### src/rtl/vram_pkg.sv
// Shared types and default geometry for the frame-buffer arbiter.
// Frame-lock behaviour is selected with VRAM_ARB_FRAME_LOCK_EN (see vram_arbiter).
package vram_pkg;

    localparam int DEF_IMG_W        = 640;
    localparam int DEF_IMG_H        = 480;
    localparam int DEF_PIX_W        = 4;
    localparam int DEF_STARVE_LIMIT = 1024;
    localparam int IMG_SIZE         = DEF_IMG_W * DEF_IMG_H;
    localparam int DEF_ADDR_W       = $clog2(IMG_SIZE);

    typedef enum logic {
        EMPTY = 1'b0,
        HELD  = 1'b1
    } hold_state_t;

    typedef logic [DEF_PIX_W-1:0]  pixel_t;
    typedef logic [DEF_ADDR_W-1:0] vram_addr_t;

endpackage

### src/rtl/vram_hold_buf.sv
// One-entry write holding register with range check and starvation monitor.
// Accept-to-commit 1 cycle minimum; wr_ready low while an entry is held.
// Commit happens only in cycles where wr_permit is high; otherwise the entry waits.
module vram_hold_buf
    import vram_pkg::*;
#(
    parameter int ADDR_W       = DEF_ADDR_W,
    parameter int PIX_W        = DEF_PIX_W,
    parameter int IMG_PIXELS   = IMG_SIZE,
    parameter int STARVE_LIMIT = DEF_STARVE_LIMIT
) (
    input  logic              pixel_clk,
    input  logic              resetn_sync,
    input  logic              wr_valid,
    input  logic [ADDR_W-1:0] wr_addr,
    input  logic [PIX_W-1:0]  wr_data,
    input  logic              wr_permit,
    output logic              wr_ready,
    output logic              commit,
    output logic [ADDR_W-1:0] hold_addr,
    output logic [PIX_W-1:0]  hold_data,
    output logic              wr_done,
    output logic              wr_err,
    output logic              wr_starved
);

    localparam int                CNT_W     = $clog2(STARVE_LIMIT + 1);
    localparam logic [CNT_W-1:0]  LIMIT     = CNT_W'(STARVE_LIMIT);
    localparam logic [ADDR_W-1:0] LAST_ADDR = ADDR_W'(IMG_PIXELS - 1);

    hold_state_t      state, state_nxt;
    logic             capture;
    logic             err_nxt;
    logic [CNT_W-1:0] starve_cnt;

    always_ff @(posedge pixel_clk or negedge resetn_sync) begin
        if (!resetn_sync) begin
            state <= EMPTY;
        end else begin
            state <= state_nxt;
        end
    end

    always_comb begin
        state_nxt = state;
        capture   = 1'b0;
        err_nxt   = 1'b0;
        commit    = 1'b0;
        case (state)
            EMPTY: begin
                if (wr_valid) begin
                    capture = 1'b1;
                    if (wr_addr <= LAST_ADDR) begin
                        state_nxt = HELD;
                    end else begin
                        err_nxt = 1'b1;
                    end
                end
            end
            HELD: begin
                if (wr_permit) begin
                    commit    = 1'b1;
                    state_nxt = EMPTY;
                end
            end
            default: state_nxt = EMPTY;
        endcase
    end

    always_ff @(posedge pixel_clk or negedge resetn_sync) begin
        if (!resetn_sync) begin
            hold_addr  <= '0;
            hold_data  <= '0;
            wr_ready   <= 1'b1;
            wr_done    <= 1'b0;
            wr_err     <= 1'b0;
            wr_starved <= 1'b0;
            starve_cnt <= '0;
        end else begin
            if (capture) begin
                hold_addr <= wr_addr;
                hold_data <= wr_data;
            end
            wr_ready   <= (state_nxt == EMPTY);
            wr_done    <= commit;
            wr_err     <= err_nxt;
            wr_starved <= wr_starved | (starve_cnt == LIMIT);
            // Counter only restarts when a new entry is accepted, so a starved
            // value survives the eventual commit until the flag is latched.
            if (state == EMPTY && state_nxt == HELD) begin
                starve_cnt <= '0;
            end else if (state == HELD && !commit && starve_cnt != LIMIT) begin
                starve_cnt <= starve_cnt + 1'b1;
            end
        end
    end

endmodule

### src/rtl/vram_arbiter.sv
// Shares the frame-buffer RAM port: scan-out reads win, buffered writes fill idle cycles.
// Read latency 2 cycles (rd_req -> rd_valid); reads never stall; writes wait in a one-entry buffer.
// Define VRAM_ARB_FRAME_LOCK_EN to restrict write commits to vertical blanking.
module vram_arbiter
    import vram_pkg::*;
#(
    parameter int IMG_W        = DEF_IMG_W,
    parameter int IMG_H        = DEF_IMG_H,
    parameter int PIX_W        = DEF_PIX_W,
    parameter int STARVE_LIMIT = DEF_STARVE_LIMIT,
    localparam int ADDR_W      = $clog2(IMG_W * IMG_H)
) (
    input  logic              pixel_clk,
    input  logic              resetn_sync,
    input  logic              vblank,
    input  logic              rd_req,
    input  logic [ADDR_W-1:0] rd_addr,
    output logic [PIX_W-1:0]  rd_data,
    output logic              rd_valid,
    input  logic              wr_valid,
    output logic              wr_ready,
    input  logic [ADDR_W-1:0] wr_addr,
    input  logic [PIX_W-1:0]  wr_data,
    output logic              wr_done,
    output logic              wr_err,
    output logic              wr_starved,
    output logic              mem_en,
    output logic              mem_we,
    output logic [ADDR_W-1:0] mem_addr,
    output logic [PIX_W-1:0]  mem_wdata,
    input  logic [PIX_W-1:0]  mem_rdata
);

    logic              wr_permit;
    logic              commit;
    logic [ADDR_W-1:0] hold_addr;
    logic [PIX_W-1:0]  hold_data;
    logic              rd_req_d1;

`ifdef VRAM_ARB_FRAME_LOCK_EN
    assign wr_permit = !rd_req && vblank;
`else
    logic unused_vblank;
    assign unused_vblank = vblank;
    assign wr_permit     = !rd_req;
`endif

    vram_hold_buf #(
        .ADDR_W       (ADDR_W),
        .PIX_W        (PIX_W),
        .IMG_PIXELS   (IMG_W * IMG_H),
        .STARVE_LIMIT (STARVE_LIMIT)
    ) u_hold_buf (
        .pixel_clk   (pixel_clk),
        .resetn_sync (resetn_sync),
        .wr_valid    (wr_valid),
        .wr_addr     (wr_addr),
        .wr_data     (wr_data),
        .wr_permit   (wr_permit),
        .wr_ready    (wr_ready),
        .commit      (commit),
        .hold_addr   (hold_addr),
        .hold_data   (hold_data),
        .wr_done     (wr_done),
        .wr_err      (wr_err),
        .wr_starved  (wr_starved)
    );

    // commit already implies !rd_req, so the read branch never masks a commit.
    always_comb begin
        mem_en    = 1'b0;
        mem_we    = 1'b0;
        mem_addr  = rd_addr;
        mem_wdata = hold_data;
        if (rd_req) begin
            mem_en = 1'b1;
        end else if (commit) begin
            mem_en   = 1'b1;
            mem_we   = 1'b1;
            mem_addr = hold_addr;
        end
    end

    always_ff @(posedge pixel_clk or negedge resetn_sync) begin
        if (!resetn_sync) begin
            rd_req_d1 <= 1'b0;
            rd_valid  <= 1'b0;
            rd_data   <= '0;
        end else begin
            rd_req_d1 <= rd_req;
            rd_valid  <= rd_req_d1;
            rd_data   <= mem_rdata;
        end
    end

endmodule
### config.mk
export PLATFORM = asap7
export DESIGN_NAME = vram_arbiter
export DESIGN_NICKNAME = d
export VERILOG_FILES = /design/src/rtl/vram_pkg.sv /design/src/rtl/vram_hold_buf.sv /design/src/rtl/vram_arbiter.sv
export SDC_FILE = /design/constraint.sdc
export NUM_CORES = 1
export LEC_CHECK = 0
export ABC_AREA = 1
export BUFFER_PORTS_ARGS = -buffer_cell BUFx2_ASAP7_75t_R
export CORE_AREA = 1 1 11.2 11.4
export CORNER = TC
export CTS_CLUSTER_DIAMETER = 8
export DETAILED_ROUTE_END_ITERATION = 6
export DIE_AREA = 0 0 12.2 12.4
export GPL_TIMING_DRIVEN = 0
export SYNTH_ARGS = -nofsm -noshare
export SYNTH_HDL_FRONTEND = slang
export SYNTH_SLANG_ARGS = --single-unit
### constraint.sdc
# times in ps, capacitances in fF
create_clock -name pixel_clk -period 300 [get_ports pixel_clk]
set_input_delay 30 -clock pixel_clk [delete_from_list [all_inputs] [get_ports pixel_clk]]
set_output_delay 30 -clock pixel_clk [all_outputs]
set_load 0.5 [all_outputs]
==> metrics.yaml, run 1 <==
status:
  status: "finished clean"
synth:
  synth_top_area_share: 0.484
  synthDistinctLibCells: 25
  yosys-top-cells-area: "DFFASRHQNx1, AO21x1, NOR2x1"
  postSynthCellCount: 242
  syn_area_per_cell_sq_um: 0.146
  synth-seq-area-share: 0.484
  yosysTopAreaCell: "DFFASRHQNx1"
  yosys_warnings: 1
  synth_area_sq_um: 35.3
  synth-seq-cells: 45
timing:
  fin_skew_ps: 5.74
  max_freq_mhz: 3460
  tightest_slew_ps: 207
  setup_viol: 0
  hold_viol_final: 0
  grt_setup_unrepaired: "true"
  slew_viol_final: 0
  worst_slack_ps: 11.4
  fin_crit_sh: 0.962
  maxSlewHeadroom: 0.352
  fin_crit_ps: 289
clock_tree:
  cts_buffers: 5
  htreeDepth: 2
  cts.clk_slew.worst_paths_ps: 45
  clock_latency_ps: 57
  cts.sinks: 45
  clock-root-buffer: "BUFx2"
  cts_tree: "built"
  clockBufferDepth: 2
grt:
  grt_pass1_vias: 2672
  grt_pass1_wl_microns: 1200
  grt.m2_usage: 0.134
  grt_max_degree: 46
  grt.overflow.total: 0
  grt_use_m3: 0.121
  grt_use_m4: 0.0195
  grt_usage: 0.0604
  grt-busiest-layer: "M2"
power:
  ir_drop_mv: 2.61
  power.density_mw_per_mm2: 8920
  p_leak_nw: 35.2
route:
  drt_iter0_drc: 74
  drtPass1Iterations: 3
  antenna_left: 0
  wirelength_microns: 749
  wl_per_cell_microns: 1.48
  via_per_inst: 5.38
  drcViolationCount: 0
  m2_length_microns: 301
  vias: 2722
  routed-wl-m3_microns: 357
  wl_m4_microns: 52
critical_path:
  crit_fanout: 10
  critPathArrivalTime_ps: 259
  required_ps: 270
  startpoint_type: "flop"
  timing_worst_setup_path_type: "reg2out"
  end_kind: "primary output"
layout:
  syn2layout_area_growth_pct: 43.2
  fin_nets: 480
  final_common_cell: "BUFx2"
  diodes: 0
  layout_common_cells: "BUFx2, AO21x1, DFFASRHQNx1, TIEHIx1, NOR2x1"
  fillers: 558
  fin_cells: 506
  drive_gt1_frac: 0.426
floorplan:
  start_util: 0.339
  io_pins: 85
  core_sq_um: 104
  die_w_microns: 12.2
  dieHeight_microns: 12.4
  die_area_sq_um: 151
  row_count: 38
worst_hold_path:
  hold_class: "in2reg"
placement:
  portBuffers: 83
  placed_cells: 445
  dp_slack_ps: 39.3
  globalplace.congestion: 0.512
  dpl.hpwl_microns: 540
flow_run:
  maxCapViolations: 0
-- path summary, 6_finish.rpt --
kind / startpoint / end / slack, ps / cells past startpoint
max: u_hold_buf.state$_DFF_PN0_ / mem_addr[15] / 11 / 7
min: wr_addr[0] / u_hold_buf.hold_addr[0]$_DFFE_PN0P_ / 3 / 3
max reg2reg: u_hold_buf.starve_cnt[0]$_DFFE_PN0P_ / u_hold_buf.starve_cnt[8]$_DFFE_PN0P_ / 34 / 7
min reg2reg: rd_req_d1$_DFF_PN0_ / rd_valid$_DFF_PN0_ / 44 / 1
max in group asynchronous: resetn_sync / u_hold_buf.wr_ready$_DFF_PN1_ / 209 / 1
min in group asynchronous: resetn_sync / u_hold_buf.hold_addr[13]$_DFFE_PN0P_ / 5 / 1
-- cell families (layout without fill, tap and decap cells) --
family          after synthesis  count (layout)  share of synthesized area
compound gates               65              65                      0.179
xor+xnor                      3               3                     0.0141
buf+inv                      40             184                     0.0695
flops                        45              45                      0.484
other cells                   1              45                    0.00124
simple gates                 88              88                      0.253
-- Yosys cell counts --
cell type and n:
AO21x1 45, DFFASRHQNx1 45, NOR2x1 42, INVx1 26
NAND2x1 13, OAI21x1 11, NOR2x2 9, AND3x1 6
AND2x2 5, AOI21x1 5, NAND2x2 5, NAND3x1 4
BUFx2 3, BUFx3 3, BUFx6f 3, INVx3 3
AND2x4 2, OA21x2 2, OAI22x1 2, OR3x1 2
XOR2x2 2, BUFx4f 1, INVx2 1, TIEHIx1 1
XOR2x1 1
-- registers in the layout, summed over array words and instances (netlist names) --
register               count
rd_req_d1                  1
rd_valid                   1
u_hold_buf.wr_done         1
rd_data                    4
u_hold_buf.hold_data       4
u_hold_buf.hold_addr      19
u_hold_buf.starve_cnt     11
u_hold_buf.wr_starved      1
u_hold_buf.wr_ready        1
u_hold_buf.state           1
u_hold_buf.wr_err          1
-- per-layer routing --
layer | up-vias | part of all wire
M1 | 1091 | -
M2 | 1451 | 0.40
M3 | 140 | 0.48
M4 | 40 | 0.069
M5 | 0 | 0.048
M6 | 0 | 0
M7 | - | 0
-- per-stage QoR --
stage          power, W  hold slack [ps]  instance area [sq um]  TNS (ps)  utilization
3_5_place_dp   0.000341             35.5                   45.5         0        0.436
5_1_grt        0.000468            0.247                   50.5    -0.735        0.485
4_1_cts        0.000448            0.168                   49.3         0        0.473
6_report       0.000450             2.84                   50.5         0        0.485
3_3_place_gp   0.000340             35.5                   45.5         0        0.436
2_1_floorplan  0.000298             3.33                   37.2         0            -
-- repair_timing --
| action | 4_1_cts | 5_1_grt |
|---|---|---|
| setup buffers | 1 | 6 |
| hold buffers | 37 | 9 |
| gates resized for setup | 8 | 1 |
| endpoints found under the setup margin | 19 | 15 |
| hold endpoints to repair | 28 | 9 |
-- final cells by class --
cell class              instances  area [sq um]  share of cell area
clock buffers                   6         0.569              0.0113
repair buffers                136          10.0               0.199
well taps                      76          2.22              0.0439
multi-input cells             156          15.7               0.311
flip-flops and latches         45          17.1               0.338
tie cells                      45          1.97              0.0390
plain buffers                  10          1.30              0.0257
clock inverters                 2         0.204             0.00404
inverters                      30          1.43              0.0283
-- worst max-delay path, cell delays in order (launching register included) --
cell,delay (ps)
DFFASRHQNx1,67
BUFx6f,22
NOR2x2,15
INVx4,18
BUFx12f,23
NOR2x1,11
AO21x1,23
BUFx2,18
-- where the power goes --
part,internal (W),leakage (nW),switching [W]
combinational,0.0000818,26.8,0.0000769
sequential,0.000168,7.47,0.0000247
clock,0.0000352,0.904,0.0000634
total,0.000285,35.2,0.000165
Power figures use the tool's default switching activity.
==> inputs of run 2 (changes only) <==
--- a/config.mk
+++ b/config.mk
@@ -5,13 +5,12 @@
 export SDC_FILE = /design/constraint.sdc
 export NUM_CORES = 1
 export LEC_CHECK = 0
-export ABC_AREA = 1
 export BUFFER_PORTS_ARGS = -buffer_cell BUFx2_ASAP7_75t_R
-export CORE_AREA = 1 1 11.2 11.4
+export CORE_AREA = 1 1 10.7 10.9
 export CORNER = TC
 export CTS_CLUSTER_DIAMETER = 8
 export DETAILED_ROUTE_END_ITERATION = 6
-export DIE_AREA = 0 0 12.2 12.4
+export DIE_AREA = 0 0 11.7 11.9
 export GPL_TIMING_DRIVEN = 0
 export SYNTH_ARGS = -nofsm -noshare
 export SYNTH_HDL_FRONTEND = slang
==> metrics.yaml, run 2 <==
status:
  status: "finished clean"
critical_path:
  critPathArrivalTime_ps: 258  # about the same
  crit_end: "mem_addr[10]"
  cp.buffers_inverters: 2  # -2
  timing_worst_setup_path_type: "reg2out"
  reg2reg_from: "u_hold_buf.starve_cnt[2]$_DFFE_PN0P_"
  crit_path_frequent_cell: "BUFx2"
  crit_fanout: 10  # unchanged
  worstPathCellList: "OR2x2 > BUFx2 > NOR2x1 > AO21x1 > BUFx2"
  startpoint_type: "flop"
  rrSetupSlack_ps: 43  # +8 ps
  end_kind: "primary output"
  crit_slowest_cell: "DFFASRHQNx1"
  slowest_delay_ps: 68  # about the same
  startpoint: "u_hold_buf.state$_DFF_PN0_"
  reg2regPathDepth: 4  # -3
  r2r_end: "u_hold_buf.starve_cnt[5]$_DFFE_PN0P_"
  cp_top_family: "flip-flops"
  cp_num_cells: 5  # -2
  required_ps: 270  # about the same
layout:
  largest_reg_flops: 19  # unchanged
  multi_input_area_sq_um: 13.2  # -16%
  stdcell_area_sq_um: 46.3  # -8.2%
  drive_gt1_frac: 0.416  # -0.00954
  diodes: 0  # unchanged
  fillers: 529  # -5.2%
  fin_nets: 449  # -6.5%
  seq_area_sq_um: 17.1  # unchanged
  layout_common_cells: "BUFx2, DFFASRHQNx1, TIEHIx1"
  reg_top3: "u_hold_buf.hold_addr: 19 flops, u_hold_buf.starve_cnt: 11 flops"
  final_common_cell: "BUFx2"
  syn2layout_area_growth_pct: 44.4
  largest_register: "u_hold_buf.hold_addr"
  fin_cells: 471  # -6.9%
clock_tree:
  clock_latency_ps: 57  # about the same
  cts.clk_slew.worst_paths_ps: 42  # -3 ps
  cts_buffers: 5  # unchanged
  htreeDepth: 2  # unchanged
  cts_tree: "built"
  clockBufferDepth: 2  # unchanged
  cts.sinks: 45  # unchanged
  clock-root-buffer: "BUFx2"
timing:
  worst_slack_ps: 12.2  # +0.794 ps
  fin_crit_ps: 288  # -0.794 ps
  max_freq_mhz: 3470  # +0.28%
  maxSlewHeadroom: 0.372  # +0.0198
  slew_viol_final: 0  # unchanged
  fin_crit_sh: 0.959  # -0.00265
  tns_ps: 0  # unchanged
  hold_viol_final: 0  # unchanged
  fin_skew_ps: 5.84  # +0.0958 ps
  setup_viol: 0  # unchanged
  grt_setup_unrepaired: "false"
  tightest_slew_ps: 201  # -6.33 ps
synth:
  synth_async_sr_flop_share: 1.00  # unchanged
  yosys_warnings: 1  # unchanged
  synth_top_area_share: 0.532  # +0.0479
  synth-seq-area-share: 0.532  # +0.0479
  postSynthCellCount: 217  # -10%
  yosysTopAreaCell: "DFFASRHQNx1"
  yosys-top-cells-area: "DFFASRHQNx1, AO21x1, NOR2x1"
  synth_comb_area_leader: "simple AND/OR/NAND/NOR gates"
  synth-xor-area-share: 0.00500  # -0.00906
  synth_area_sq_um: 32.1  # -9.0%
  synth-seq-cells: 45  # unchanged
  synth_adder_area_share: 0  # unchanged
  synth_simple_gate_area_frac: 0.228  # -0.0249
  ys_top_cells_by_count: "DFFASRHQNx1, AO21x1, NOR2x1"
  synth-compound-area-share: 0.177  # -0.00139
  synthDistinctLibCells: 27  # +8.0%
  syn_area_per_cell_sq_um: 0.148  # +1.5%
  ys.flop_type: "DFFASRHQNx1"
  yosysMostFrequentCell: "DFFASRHQNx1"
route:
  drcViolationCount: 0  # unchanged
  vias: 2520  # -7.4%
  wirelength_microns: 697  # -6.9%
  drtPass1Iterations: 3  # unchanged
  antenna_left: 0  # unchanged
  wl_per_cell_microns: 1.48  # about the same
  drt_iter0_drc: 43  # -42%
  via_per_inst: 5.35  # -0.54%
worst_hold_path:
  hold_class: "in2reg"
placement:
  dpl.hpwl_microns: 519  # -3.8%
  dp_slack_ps: 43.7  # +4.39 ps
  globalplace.congestion: 0.508  # -0.74%
  portBuffers: 83  # unchanged
  placed_cells: 416  # -6.5%
  placed_cell_area_sq_um: 42.2  # -7.2%
floorplan:
  core_sq_um: 94.0  # -9.8%
  start_util: 0.342  # +0.00296
  row_count: 36  # -5.3%
  die_area_sq_um: 139  # -8.0%
  io_pins: 85  # unchanged
  die_w_microns: 11.7  # -4.1%
  dieHeight_microns: 11.9  # -4.0%
grt:
  grt_pass1_wl_microns: 1150  # -4.2%
  grt_usage: 0.0631  # +0.00270
  grt_max_degree: 46  # unchanged
  grt_pass1_vias: 2596  # -2.8%
  grt.overflow.total: 0  # unchanged
flow_run:
  maxCapViolations: 0  # unchanged
power:
  ir_drop_mv: 2.12  # -19%
  p_leak_nw: 30.0  # -15%
  power.density_mw_per_mm2: 8460  # -5.2%
## run 2: how the worst min path moves through the flow
stage / from / depth (start not counted) / to
after floorplan: resetn_sync / 0 / u_hold_buf.wr_ready$_DFF_PN1_
after global placement: mem_rdata[1] / 1 / rd_data[1]$_DFF_PN0_
after detailed placement: mem_rdata[2] / 1 / rd_data[2]$_DFF_PN0_
after CTS: wr_addr[2] / 3 / u_hold_buf.hold_addr[2]$_DFFE_PN0P_
after global routing: wr_addr[7] / 3 / u_hold_buf.hold_addr[7]$_DFFE_PN0P_
final: wr_addr[5] / 3 / u_hold_buf.hold_addr[5]$_DFFE_PN0P_
## run 2: what timing repair did
action,4_1_cts,5_1_grt
hold buffers,38,9
resized for setup,2,1
setup buffers,1,0
setup endpoints to repair,10,10
endpoints found under the hold margin,30,9
## run 2: power breakdown
group	internal, W	leakage [nW]	total, W	switching [W]
clock network	0.0000313	0.759	0.0000912	0.0000600
logic	0.0000663	21.8	0.000121	0.0000551
registers	0.000162	7.47	0.000179	0.0000175
total	0.000259	30.0	0.000392	0.000133
## run 2: metrics by stage
step                 util  hold slack [ps]  power, W
floorplan               -             3.33  0.000255
global placement    0.449             35.4  0.000295
detailed placement  0.449             35.5  0.000295
CTS                 0.487            0.933  0.000394
global route        0.493            0.454  0.000408
finish              0.493             3.68  0.000392
## run 2: cells by family (layout without fill, tap and decap cells)
logic type	count (synthesis)	after routing
buf+inv	33	171
other cells	1	45
xor+xnor	1	1
compound gates	58	58
simple gates	79	79
flops	45	45
## run 2: metal layers
| metal | track usage | vias up | wire length, microns |
|---|---|---|---|
| M2 | 0.137 | 1317 | 259 |
| M7 | 0 | - | 0 |
| M4 | 0.0228 | 42 | 81 |
| M5 | 0.0204 | 0 | 35 |
| M6 | 0 | 0 | 0 |
| M3 | 0.129 | 126 | 320 |
| M1 | - | 1035 | - |
## run 2: final cells by class
class | instances | area share
clock inverter | 2 | 0.00346
sequential | 45 | 0.368
tie | 45 | 0.0425
inverter | 23 | 0.0217
buffer | 9 | 0.0170
timing repair buffer | 131 | 0.206
multi-input combinational | 138 | 0.284
tap | 72 | 0.0453
clock buffer | 6 | 0.0116
## run 2: worst register-to-register path, stage delays in order (launching register included)
cell and delay [ps]:
DFFASRHQNx1 88, OR3x1 43, OR5x1 58, XOR2x2 38, AND2x2 19
==> inputs of run 3 (changes only) <==
==> constraint.sdc (replaced) <==
# times in ps, capacitances in fF
create_clock -name pixel_clk -period 285 [get_ports pixel_clk]
set_input_delay 28.5 -clock pixel_clk [delete_from_list [all_inputs] [get_ports pixel_clk]]
set_output_delay 28.5 -clock pixel_clk [all_outputs]
set_load 0.5 [all_outputs]
==> metrics.yaml, run 3 (same netlist as run 2, synthesis figures left out) <==
status:
  status: "finished clean"
clock_tree:
  htreeDepth: 2  # unchanged
  clock-root-buffer: "BUFx2"
  cts_tree: "built"
  clockBufferDepth: 2  # unchanged
  clock_latency_ps: 57  # about the same
  cts.sinks: 45  # unchanged
  cts_buffers: 5  # unchanged
  cts.clk_slew.worst_paths_ps: 42  # about the same
route:
  antenna_left: 0  # unchanged
  wl_m4_microns: 79  # -2.5%
  wirelength_microns: 697  # unchanged
  m2_length_microns: 265  # +2.3%
  drcViolationCount: 0  # unchanged
  vias: 2544  # +0.95%
  drtPass1Iterations: 4  # +1
  via_per_inst: 5.36  # +0.10%
  routed-wl-m3_microns: 318  # -0.63%
  wl_per_cell_microns: 1.47  # -0.84%
  drt_iter0_drc: 45  # +4.7%
floorplan:
  core_sq_um: 94.0  # unchanged
  io_pins: 85  # unchanged
  row_count: 36  # unchanged
  die_w_microns: 11.7  # unchanged
  die_area_sq_um: 139  # unchanged
  dieHeight_microns: 11.9  # unchanged
  start_util: 0.342  # unchanged
critical_path:
  timing_worst_setup_path_type: "reg2out"
  reg2reg_from: "u_hold_buf.starve_cnt[2]$_DFFE_PN0P_"
  reg2regPathDepth: 4  # unchanged
  critPathArrivalTime_ps: 247  # -11 ps
  required_ps: 257  # -14 ps
  crit_slowest_cell: "DFFASRHQNx1"
  cp_top_family: "flip-flops"
  end_kind: "primary output"
  slowest_delay_ps: 67  # about the same
  r2r_end: "u_hold_buf.starve_cnt[5]$_DFFE_PN0P_"
  startpoint_type: "flop"
  cp.buffers_inverters: 2  # unchanged
  crit_fanout: 10  # unchanged
  rrSetupSlack_ps: 28  # -15 ps
  worstPathCellList: "OR2x2 > BUFx3 > NOR2x1 > AO21x1 > BUFx2"
placement:
  globalplace.congestion: 0.508  # unchanged
  portBuffers: 83  # unchanged
  dpl.hpwl_microns: 519  # unchanged
  placed_cells: 416  # unchanged
  dp_slack_ps: 30.2  # -13.5 ps
layout:
  layout_common_cells: "BUFx2, DFFASRHQNx1, TIEHIx1"
  drive_gt1_frac: 0.422  # +0.00580
  largest_register: "u_hold_buf.hold_addr"
  diodes: 0  # unchanged
  fin_nets: 453  # +0.89%
  fin_cells: 475  # +0.85%
  largest_reg_flops: 19  # unchanged
  fillers: 521  # -1.5%
  final_common_cell: "BUFx2"
  syn2layout_area_growth_pct: 45.5
  reg_top3: "u_hold_buf.hold_addr: 19 flops, u_hold_buf.starve_cnt: 11 flops"
  post-route-util: 0.497  # +0.00357
worst_hold_path:
  whs_path_depth: 3  # unchanged
  hold_class: "in2reg"
  hold_path_end: "u_hold_buf.hold_addr[0]$_DFFE_PN0P_"
  worstHoldStart: "wr_addr[0]"
timing:
  setup_viol: 0  # unchanged
  fin_skew_ps: 5.97  # +0.131 ps
  max_freq_mhz: 3630
  fin_crit_sh: 0.966
  tightest_slew_ps: 201  # +0.0910 ps
  grt_setup_unrepaired: "true"
  hold_viol_final: 0  # unchanged
  fin_crit_ps: 275
  slew_viol_final: 0  # unchanged
  maxSlewHeadroom: 0.372  # about the same
  worst_slack_ps: 9.79  # -2.37 ps
power:
  power.density_mw_per_mm2: 8870  # +4.8%
  finalPower_w: 0.000414  # +5.6%
  p_leak_nw: 30.5  # +1.4%
  ir_drop_mv: 2.22  # +4.8%
grt:
  grt_max_degree: 46  # unchanged
  grt_pass1_wl_microns: 1150  # +0.17%
  grt_usage: 0.0632  # +0.000103
  grt.overflow.total: 0  # unchanged
  grt_pass1_vias: 2602  # +0.23%
flow_run:
  maxCapViolations: 0  # unchanged
## run 3: layout make-up
type | count | area [sq um] | area share
Inverter | 23 | 1.01 | 0.0215
Sequential cell | 45 | 17.1 | 0.365
Tie cell | 45 | 1.97 | 0.0422
Tap cell | 72 | 2.10 | 0.0450
Timing Repair Buffer | 135 | 9.86 | 0.211
Buffer | 9 | 0.831 | 0.0178
Clock buffer | 6 | 0.539 | 0.0116
Multi-Input combinational cell | 138 | 13.2 | 0.282
Clock inverter | 2 | 0.160 | 0.00344
## run 3: how the worst max path moves through the flow
stage          cells after the start                            startpoint                                    to  slack, ps
5_1_grt                            5            u_hold_buf.state$_DFF_PN0_                          mem_addr[13]         -2
3_5_place_dp                       5            u_hold_buf.state$_DFF_PN0_                           mem_addr[2]         30
4_1_cts                            5            u_hold_buf.state$_DFF_PN0_                           mem_addr[2]        0.3
2_1_floorplan                      4  u_hold_buf.starve_cnt[2]$_DFFE_PN0P_  u_hold_buf.starve_cnt[5]$_DFFE_PN0P_         42
3_3_place_gp                       5            u_hold_buf.state$_DFF_PN0_                           mem_addr[2]         31
6_report                           5            u_hold_buf.state$_DFF_PN0_                          mem_addr[10]         10
## run 3: layer usage
| layer | track usage | vias to the layer above | part of all wire |
|---|---|---|---|
| M1 | - | 1043 | - |
| M2 | 0.137 | 1328 | 0.38 |
| M3 | 0.129 | 131 | 0.46 |
| M4 | 0.0228 | 42 | 0.11 |
| M5 | 0.0204 | 0 | 0.047 |
| M6 | 0 | 0 | 0 |
| M7 | 0 | - | 0 |
## run 3: what timing repair did
item,4_1_cts,5_1_grt
setup buffers,1,0
gates resized for setup,6,0
hold buffers,41,10
endpoints found under the setup margin,19,12
endpoints found under the hold margin,32,10
pin swaps,0,1
gates cloned,0,0
## run 3: worst register-to-register path: cells and delay by family, from the launching register on
kind	cells	stage delay (ps)
XOR/XNOR	1	38
flip-flops	1	88
AND/OR/NAND/NOR	3	120
## run 3: report_power, final
group / internal, W / switching [W]
sequential: 0.000170 / 0.0000184
clock: 0.0000329 / 0.0000631
combinational: 0.0000709 / 0.0000584
## run 3: stage by stage
step           instance area, sq um  hold WS (ps)  TNS [ps]
2_1_floorplan                  34.0          1.83         0
3_3_place_gp                   42.2          33.9         0
3_5_place_dp                   42.2          34.0         0
4_1_cts                        46.1         0.281         0
5_1_grt                        46.7         0.102     -6.95
6_report                       46.7          3.69         0
